<file path="src/rtl/seq_det_arbiter.sv">
// seq_det_arbiter: round-robin sharing of one serial pattern comparator
// across N_CH requester channels, each with its own shift-history context.
// Owns the target pattern, flushes channel contexts after every target
// load, and keeps a saturating global match counter.
//
// Optional build macro: SEQ_DET_NONOVERLAP_EN
//   defined   - a matching transfer also clears that channel's fill count,
//               so overlapping matches are suppressed
//   undefined - overlapping matches are reported
//
// state    | meaning
// ---------+-----------------------------------------------------------
// ST_IDLE  | configurable (cfg_ready=1), no grants; waits for cfg_we/en
// ST_RUN   | arbitrating channels, shifting bits, comparing to target
// ST_FLUSH | clearing one channel context per cycle after a target load
module seq_det_arbiter #(
   parameter int               N_CH           = 4,
   parameter int               PAT_W          = 4,
   parameter logic [PAT_W-1:0] TARGET_DEFAULT = 4'b1101,
   parameter int               CNT_W          = 16,
   parameter int               ID_W           = $clog2(N_CH)
) (
   input  logic              clk,
   input  logic              rst,
   input  logic              en,
   input  logic [N_CH-1:0]   in_valid,
   input  logic [N_CH-1:0]   in_data,
   output logic [N_CH-1:0]   in_ready,
   input  logic              cfg_we,
   input  logic [PAT_W-1:0]  cfg_target,
   output logic              cfg_ready,
   input  logic              cnt_clr,
   output logic              match,
   output logic [ID_W-1:0]   match_id,
   output logic [CNT_W-1:0]  match_cnt
);

   localparam int FILL_W = $clog2(PAT_W + 1);

   typedef enum logic [1:0] {
      ST_IDLE  = 2'd0,
      ST_RUN   = 2'd1,
      ST_FLUSH = 2'd2
   } state_e;

   state_e             state_q, state_d;
   logic [PAT_W-1:0]   target_q, target_d;
   logic [PAT_W-1:0]   hist_q [N_CH];
   logic [PAT_W-1:0]   hist_d [N_CH];
   logic [FILL_W-1:0]  fill_q [N_CH];
   logic [FILL_W-1:0]  fill_d [N_CH];
   logic [ID_W-1:0]    rr_ptr_q, rr_ptr_d;
   logic [ID_W-1:0]    flush_ptr_q, flush_ptr_d;
   logic               match_q, match_d;
   logic [ID_W-1:0]    match_id_q, match_id_d;
   logic [CNT_W-1:0]   match_cnt_q, match_cnt_d;

   logic [N_CH-1:0]    grant;
   logic               gnt_found;
   logic [ID_W-1:0]    gnt_idx;
   logic [ID_W-1:0]    cand;
   logic [PAT_W-1:0]   new_hist;
   logic               hit;

   // Round-robin search starting just after the last granted channel
   always_comb begin
      grant     = '0;
      gnt_found = 1'b0;
      gnt_idx   = rr_ptr_q;
      cand      = rr_ptr_q;
      if (state_q == ST_RUN && en) begin
         for (int k = 1; k <= N_CH; k++) begin
            cand = ID_W'((int'(rr_ptr_q) + k) % N_CH);
            if (!gnt_found && in_valid[cand]) begin
               gnt_found = 1'b1;
               gnt_idx   = cand;
            end
         end
      end
      if (gnt_found) begin
         grant[gnt_idx] = 1'b1;
      end
   end

   // Next-state logic: FSM, channel contexts, match pulse and counter
   always_comb begin
      state_d     = state_q;
      target_d    = target_q;
      hist_d      = hist_q;
      fill_d      = fill_q;
      rr_ptr_d    = rr_ptr_q;
      flush_ptr_d = flush_ptr_q;
      match_d     = 1'b0;
      match_id_d  = match_id_q;
      match_cnt_d = match_cnt_q;
      new_hist    = {hist_q[gnt_idx][PAT_W-2:0], in_data[gnt_idx]};
      hit         = 1'b0;

      case (state_q)
         ST_IDLE: begin
            if (cfg_we) begin
               target_d    = cfg_target;
               flush_ptr_d = '0;
               state_d     = ST_FLUSH;
            end else if (en) begin
               state_d = ST_RUN;
            end
         end
         ST_RUN: begin
            if (!en) begin
               state_d = ST_IDLE;
            end else if (gnt_found) begin
               rr_ptr_d        = gnt_idx;
               hist_d[gnt_idx] = new_hist;
               // fill is checked before this transfer: PAT_W-1 old bits plus
               // the new one make a complete window
               hit = (new_hist == target_q) &&
                     (fill_q[gnt_idx] >= FILL_W'(PAT_W - 1));
               if (fill_q[gnt_idx] < FILL_W'(PAT_W)) begin
                  fill_d[gnt_idx] = fill_q[gnt_idx] + 1'b1;
               end
`ifdef SEQ_DET_NONOVERLAP_EN
               if (hit) begin
                  fill_d[gnt_idx] = '0;
               end
`endif
               match_d = hit;
               if (hit) begin
                  match_id_d = gnt_idx;
               end
            end
         end
         ST_FLUSH: begin
            hist_d[flush_ptr_q] = '0;
            fill_d[flush_ptr_q] = '0;
            if (flush_ptr_q == ID_W'(N_CH - 1)) begin
               state_d = ST_IDLE;
            end else begin
               flush_ptr_d = flush_ptr_q + 1'b1;
            end
         end
         default: begin
            state_d = ST_IDLE;
         end
      endcase

      // A clear in the same cycle as a matching transfer drops that match
      if (cnt_clr) begin
         match_cnt_d = '0;
      end else if (match_d && (match_cnt_q != '1)) begin
         match_cnt_d = match_cnt_q + 1'b1;
      end
   end

   // State registers with asynchronous active-low reset
   always_ff @(posedge clk or negedge rst) begin
      if (!rst) begin
         state_q     <= ST_IDLE;
         target_q    <= TARGET_DEFAULT;
         for (int i = 0; i < N_CH; i++) begin
            hist_q[i] <= '0;
            fill_q[i] <= '0;
         end
         rr_ptr_q    <= ID_W'(N_CH - 1);
         flush_ptr_q <= '0;
         match_q     <= 1'b0;
         match_id_q  <= '0;
         match_cnt_q <= '0;
      end else begin
         state_q     <= state_d;
         target_q    <= target_d;
         for (int i = 0; i < N_CH; i++) begin
            hist_q[i] <= hist_d[i];
            fill_q[i] <= fill_d[i];
         end
         rr_ptr_q    <= rr_ptr_d;
         flush_ptr_q <= flush_ptr_d;
         match_q     <= match_d;
         match_id_q  <= match_id_d;
         match_cnt_q <= match_cnt_d;
      end
   end

   assign in_ready  = grant;
   assign cfg_ready = (state_q == ST_IDLE);
   assign match     = match_q;
   assign match_id  = match_id_q;
   assign match_cnt = match_cnt_q;

endmodule
</file>
<file path="config.mk">
export PLATFORM = ihp-sg13g2
export DESIGN_NAME = seq_det_arbiter
export DESIGN_NICKNAME = d
export VERILOG_FILES = /design/src/rtl/seq_det_arbiter.sv
export SDC_FILE = /design/constraint.sdc
export NUM_CORES = 1
export LEC_CHECK = 0
export BUFFER_PORTS_ARGS = -buffer_cell sg13g2_buf_2
export CORE_MARGIN = 22
export CORE_UTILIZATION = 45
export DETAILED_ROUTE_END_ITERATION = 10
export PLACE_DENSITY = 0.68
export SKIP_CTS_REPAIR_TIMING = 1
export SYNTH_ARGS = -nofsm -noshare
export SYNTH_HDL_FRONTEND = slang
export SYNTH_SLANG_ARGS = --single-unit
</file>
<file path="constraint.sdc">
create_clock -name clk -period 1.8 [get_ports clk]
set_input_delay 0.18 -clock clk [delete_from_list [all_inputs] [get_ports clk]]
set_output_delay 0.18 -clock clk [all_outputs]
set_load 0.02 [all_outputs]
</file>
==> flow_metrics.env, run 1 <==
export IMPL_status="finished, violations left"
export IMPL_violations="setup timing"
export IMPL_ir_worst_vdd_uv=6128
export IMPL_fin_crit_sh_pct=105.3
export IMPL_vias=3143
export IMPL_synth_distinct_cells=35
export IMPL_wl_per_cell_um=24.54
export IMPL_hold_class="in -> reg"
export IMPL_synth_area_um2=5895
export IMPL_synth_top_area_cell="dfrbpq_1"
export IMPL_start_util_pct=45.50
export IMPL_ys_ff_latch=53
export IMPL_fin_crit_ns=1.896
export IMPL_rsz0062_at_grt="true"
export IMPL_hold_ws_ns=0.08236
export IMPL_fin_ws_ns=-0.09558
export IMPL_die_w_um=158.5
export IMPL_synth_net_count=397
export IMPL_path_max_fanout=7
export IMPL_cts_sinks=53
export IMPL_num_nets_final=529
export IMPL_placedCellCount=482
export IMPL_drtAntennaViolNets=0
export IMPL_cts_tree="done"
export IMPL_first_pass_iters=4
export IMPL_worstMarginPinSlew_ns=0.3021
export IMPL_syn_avg_cell_area_um2=15.51
export IMPL_finalNonFillerCells=513
export IMPL_cp_end_kind="flip-flop"
export IMPL_cts_root_buf="buf_4"
export IMPL_cts_max_level=3
export IMPL_area_delta_synth_final_pct=22.22
export IMPL_cp_data_required_time_ns=1.93
export IMPL_syn_inst=380
export IMPL_path_clk_slew_ns=0.05
export IMPL_powerDensity_nw_per_um2=444.5
export IMPL_drt_iter0_drc=169
export IMPL_grt_overflow=0
export IMPL_post_place_ws_ns=-0.1290
export IMPL_synthFlopType="dfrbpq_1"
export IMPL_cp_arrival_ns=2.03
export IMPL_globalplace_congestion=0.4962
export IMPL_antenna_found_initial=0
export IMPL_yosysMostFrequentCell="dfrbpq_1"
export IMPL_max_cap_violations=0
export IMPL_dp_hpwl_um=9493
export IMPL_cts_buffer_depth=2
export IMPL_dieHeight_um=158.5
export IMPL_maxSlewViolCount=0
export IMPL_crit_path_start_kind="flip-flop"
export IMPL_insertion_delay_ns=0.24
export IMPL_synthTopCellsByArea="dfrbpq_1 (44%), mux2_1 (5.5%), o21ai_1 (5.1%)"
export IMPL_fp_coreArea_um2=12950
export IMPL_route_detailed_drc=0
export IMPL_drv_fanout=0
export IMPL_io_pins=41
export IMPL_yosys_warnings=1
export IMPL_finalHoldViolations=0
export IMPL_n_tap_cell=0
export IMPL_max_slew_margin_rel_pct=87.95
export IMPL_antenna_diode_count=0
export IMPL_cts_buffers=9
export IMPL_viasPerCell=6.127
export IMPL_clock_skew_ns=0.005595
export IMPL_final_core_util_pct=55.62
export IMPL_fmax_mhz=527.5
export IMPL_track_usage_pct=6.548
export IMPL_io_buffers=40
export IMPL_p_leak_uw=0.3876
export IMPL_drive_above_1_share_pct=19.10
export IMPL_synthDominantCellAreaShare_pct=44.05
export IMPL_path_class="reg -> reg"
export IMPL_die_area_um2=25110
export IMPL_grt_max_degree=9
export IMPL_grt_pass1_wl_um=19210
export IMPL_rows=30
export IMPL_setup_viol=19
export IMPL_grt_pass1_vias=3121
export IMPL_seq_area_frac_synth_pct=44.05
export IMPL_synthTopCellsByCount="dfrbpq_1 (53), nor2_1 (38), nand2_1 (36), o21ai_1 (33), nor2b_1 (27)"
export IMPL_wl_um=12590
export IMPL_r2r_slack_ns=-0.1
==> flip-flops by register name (all words and copies together), names as in the netlist <==
name,flops
fill_q,12
match_cnt,16
flush_ptr_q,2
target_q,4
hist_q,12
state_q,2
match_id,2
match,1
rr_ptr_q,2
==> layer usage <==
layer   track usage [%]  vias to the layer above  wire length (um)
Metal1                -                     1625                 -
Metal2            16.67                     1434              6645
Metal3            10.18                       84              5453
Metal4           0.1439                        0               491
Metal5                0                        -                 0
==> area by class of cell <==
type / instances / area [um^2]
fillers: 755 / 5750
multi-input cells: 288 / 3121
flip-flops and latches: 53 / 2596
repair buffers: 138 / 1212
clock buffers: 9 / 130.6
inverters: 22 / 128.8
clock inverters: 3 / 16.33
==> cells by family after synthesis <==
logic type | synth area share, %
buffers and inverters | 5.110
muxes | 8.126
xor gates and xnor gates | 2.216
DFF | 44.05
AOI/OAI and AO/OA | 9.814
and+or+nand+nor | 30.69
==> power breakdown <==
group	switching (uW)	total [uW]	internal (uW)
sequential	77.7	1840	1760
clock	256	445	189
combinational	491	915	424
total	825	3200	2380
==> critical path, cell delays in order, from the launching register on <==
cell and delay, ns:
dfrbpq_1 0.18, nand3b_1 0.14, buf_1 0.13, or3_1 0.20, buf_1 0.11, a22oi_1 0.10, o21ai_1 0.07, mux2_1 0.13
xor2_1 0.13, nand2_2 0.10, buf_4 0.12, nor4_1 0.17, mux2_1 0.19
==> cells in the final DEF (no fill, tap or decap), types with 3 or more instances in the layout <==
master	n
nor4_1	5
buf_1	82
mux2_1	18
a21oi_1	6
nor2b_1	27
nand3_1	22
nand4_1	13
or2_1	4
nor2_1	36
dfrbpq_1	53
xor2_1	7
buf_2	46
nand2b_1	13
nor4_2	10
nor3_2	5
mux4_1	4
a221oi_1	3
a21o_1	3
a22oi_1	8
nor3_1	6
inv_1	22
and2_1	9
buf_4	13
a21oi_2	5
buf_8	6
nand2_2	4
o21ai_1	33
nand2_1	34
==> final timing paths <==
check,from,endpoint,depth (start not counted)
max in group asynchronous,rst,fill_q[1]$_DFFE_PN0P_,3
hold / removal,cfg_target[0],target_q[0]$_DFFE_PN1P_,2
setup / recovery,state_q[1]$_DFFE_PN0P_,match_cnt[2]$_DFFE_PN0P_,12
min in group asynchronous,rst,match_cnt[4]$_DFFE_PN0P_,1
hold reg to reg,target_q[3]$_DFFE_PN1P_,target_q[3]$_DFFE_PN1P_,2
setup reg to reg,state_q[1]$_DFFE_PN0P_,match_cnt[2]$_DFFE_PN0P_,12
==> through the flow <==
step,total power [uW],area [um^2],TNS [ns]
global placement,2681,6730,-0.4132
detailed placement,2704,6730,-1.630
CTS,3148,6877,-1.525
floorplan,2396,5895,0
global route,3349,7205,-4.357
finish,3203,7205,-1.071
No activity file was read; power rests on OpenSTA's default activity.
==> inputs of run 2 (changes only) <==
--- a/config.mk
+++ b/config.mk
@@ -8,8 +8,10 @@
 export BUFFER_PORTS_ARGS = -buffer_cell sg13g2_buf_2
 export CORE_MARGIN = 22
 export CORE_UTILIZATION = 45
+export CTS_BUF_LIST = sg13g2_buf_16
 export DETAILED_ROUTE_END_ITERATION = 10
 export PLACE_DENSITY = 0.68
+export REMOVE_ABC_BUFFERS = 1
 export SKIP_CTS_REPAIR_TIMING = 1
 export SYNTH_ARGS = -nofsm -noshare
 export SYNTH_HDL_FRONTEND = slang
==> run 2 against run 1 <==
  * The run still ends with setup timing unresolved
  * Flip-flop and latch count did not move
  * Clock power rose by 140%
  * Sequential power barely moved
  * Total power rose by 20%
  * Clock skew fell by 0.0016 ns
  * Non-clock buffer count fell by 5
  * Sequential share of layout area fell by 1.4 points
  * Worst setup slack improved by 0.062 ns
  * Cell area rose by 4.1%
==> flow_metrics.env, run 2 (synthesis gave the netlist of run 1 again) <==
export IMPL_clkPwrFrac_pct=27.5
export IMPL_grt_max_degree=9
export IMPL_final_cell_area_um2=7497
export IMPL_start_util_pct=45.50
export IMPL_drtAntennaViolNets=0
export IMPL_violations="setup timing"
export IMPL_status="finished, violations left"
export IMPL_fin_crit_sh_pct=101.9
export IMPL_io_buffers=40
export IMPL_hold_class="in -> reg"
export IMPL_powerDensity_nw_per_um2=514.2
export IMPL_path_class="reg -> reg"
export IMPL_wl_um=12230
export IMPL_max_slew_margin_rel_pct=88.37
export IMPL_cp_data_required_time_ns=1.84
export IMPL_vias=3066
export IMPL_pwr_share_seq_pct=48.1
export IMPL_dieHeight_um=158.5
export IMPL_cts_root_buf="buf_16"
export IMPL_max_cap_violations=0
export IMPL_drv_fanout=0
export IMPL_worstMarginPinSlew_ns=0.2917
export IMPL_drt_iter0_drc=227
export IMPL_swShare_pct=23.26
export IMPL_rsz0062_at_grt="true"
export IMPL_antenna_diode_count=0
export IMPL_die_area_um2=25110
export IMPL_placed_cell_area_um2=6708
export IMPL_path_clk_slew_ns=0.02
export IMPL_final_cell_mix="buf_1 (72), dfrbpq_1 (53), buf_2 (48)"
export IMPL_fin_ws_ns=-0.03345
export IMPL_fp_coreArea_um2=12950
export IMPL_first_pass_iters=4
export IMPL_num_nets_final=524
export IMPL_comb_power_share_pct=24.3
export IMPL_ir_worst_vdd_uv=9291
export IMPL_cp_end_kind="flip-flop"
export IMPL_p_leak_uw=0.3829
export IMPL_largest_reg_flops=16
export IMPL_route_detailed_drc=0
export IMPL_mostFrequentLayoutCell="buf_1"
export IMPL_crit_path_start_kind="flip-flop"
export IMPL_finalNonFillerCells=508
export IMPL_dp_hpwl_um=9274
export IMPL_setup_viol=6
export IMPL_fin_crit_ns=1.833
export IMPL_area_delta_synth_final_pct=27.18
export IMPL_grt_pass1_vias=2980
export IMPL_antenna_found_initial=0
export IMPL_finalHoldViolations=0
export IMPL_wl_per_cell_um=24.07
export IMPL_io_pins=41
export IMPL_cts_tree="done"
export IMPL_path_max_fanout=8
export IMPL_grt_overflow=0
export IMPL_cts_max_level=3
export IMPL_fmax_mhz=545.4
export IMPL_track_usage_pct=6.396
export IMPL_p_switching_uw=896.8
export IMPL_placedCellCount=477
export IMPL_viasPerCell=6.035
export IMPL_cp_arrival_ns=1.87
export IMPL_p_int_uw=2958
export IMPL_cts_buffer_depth=2
export IMPL_r2r_slack_ns=-0.03
export IMPL_n_tap_cell=0
export IMPL_cts_sinks=53
export IMPL_die_w_um=158.5
export IMPL_maxSlewViolCount=0
export IMPL_drive_above_1_share_pct=19.88
export IMPL_globalplace_congestion=0.5115
export IMPL_insertion_delay_ns=0.16
export IMPL_clock_skew_ns=0.004029
export IMPL_cts_buffers=9
export IMPL_grt_pass1_wl_um=18660
export IMPL_rows=30
run 2: final timing paths:
path	start	to	cells after the start
max	state_q[1]$_DFFE_PN0P_	match_cnt[2]$_DFFE_PN0P_	11
min	cfg_target[0]	target_q[0]$_DFFE_PN1P_	2
max reg2reg	state_q[1]$_DFFE_PN0P_	match_cnt[2]$_DFFE_PN0P_	11
min reg2reg	hist_q[6]$_DFFE_PN0P_	hist_q[6]$_DFFE_PN0P_	2
max in group asynchronous	rst	hist_q[1]$_DFFE_PN0P_	3
min in group asynchronous	rst	hist_q[2]$_DFFE_PN0P_	1
run 2: cell type report:
class | count | area, um^2
inverters | 22 | 127.0
fillers | 707 | 5458
multi-input cells | 288 | 3121
clock inverters | 3 | 16.33
flip-flops and latches | 53 | 2596
repair buffers | 133 | 1228
clock buffers | 9 | 408.2
run 2: worst max-delay path, stage by stage (launching register included):
cell and delay (ns):
dfrbpq_1 0.17, nand3b_1 0.12, buf_1 0.12, nor4_2 0.18
a21oi_2 0.10, a221oi_1 0.18, nand4_1 0.14, o21ai_1 0.09
nand2_2 0.09, buf_4 0.13, nor4_2 0.18, mux2_1 0.20
run 2: metal layers:
layer   GRT usage [%]  wire length [um]  vias to the layer above
Metal2          16.71              6567                     1360
Metal4        0.08991               570                        2
Metal1              -                 -                     1622
Metal5              0                17                        -
Metal3          9.665              5073                       82
run 2: power groups by stage:
stage | sequential [uW] | combinational, uW | clock [uW]
6_report | 1860 | 938 | 1060
5_1_grt | 1870 | 1010 | 1130
4_1_cts | 1860 | 838 | 1080
3_5_place_dp | 1870 | 832 | 0
3_3_place_gp | 1860 | 818 | 0
2_1_floorplan | 1870 | 491 | 0
run 2: stage by stage:
| stage | setup WS [ns] | TNS [ns] | hold WS, ns | util [%] | power (uW) |
|---|---|---|---|---|---|
| after floorplan | -0.1968 | -2.350 | 0.2614 | - | 2365 |
| after global placement | -0.07009 | -0.9369 | 0.2799 | 51.78 | 2683 |
| after detailed placement | -0.1457 | -2.610 | 0.2886 | 51.78 | 2699 |
| after CTS | -0.09483 | -1.454 | 0.1524 | 55.06 | 3774 |
| after global routing | -0.1883 | -2.981 | 0.1524 | 57.87 | 4008 |
| final | -0.03345 | -0.1140 | 0.1602 | 57.87 | 3855 |
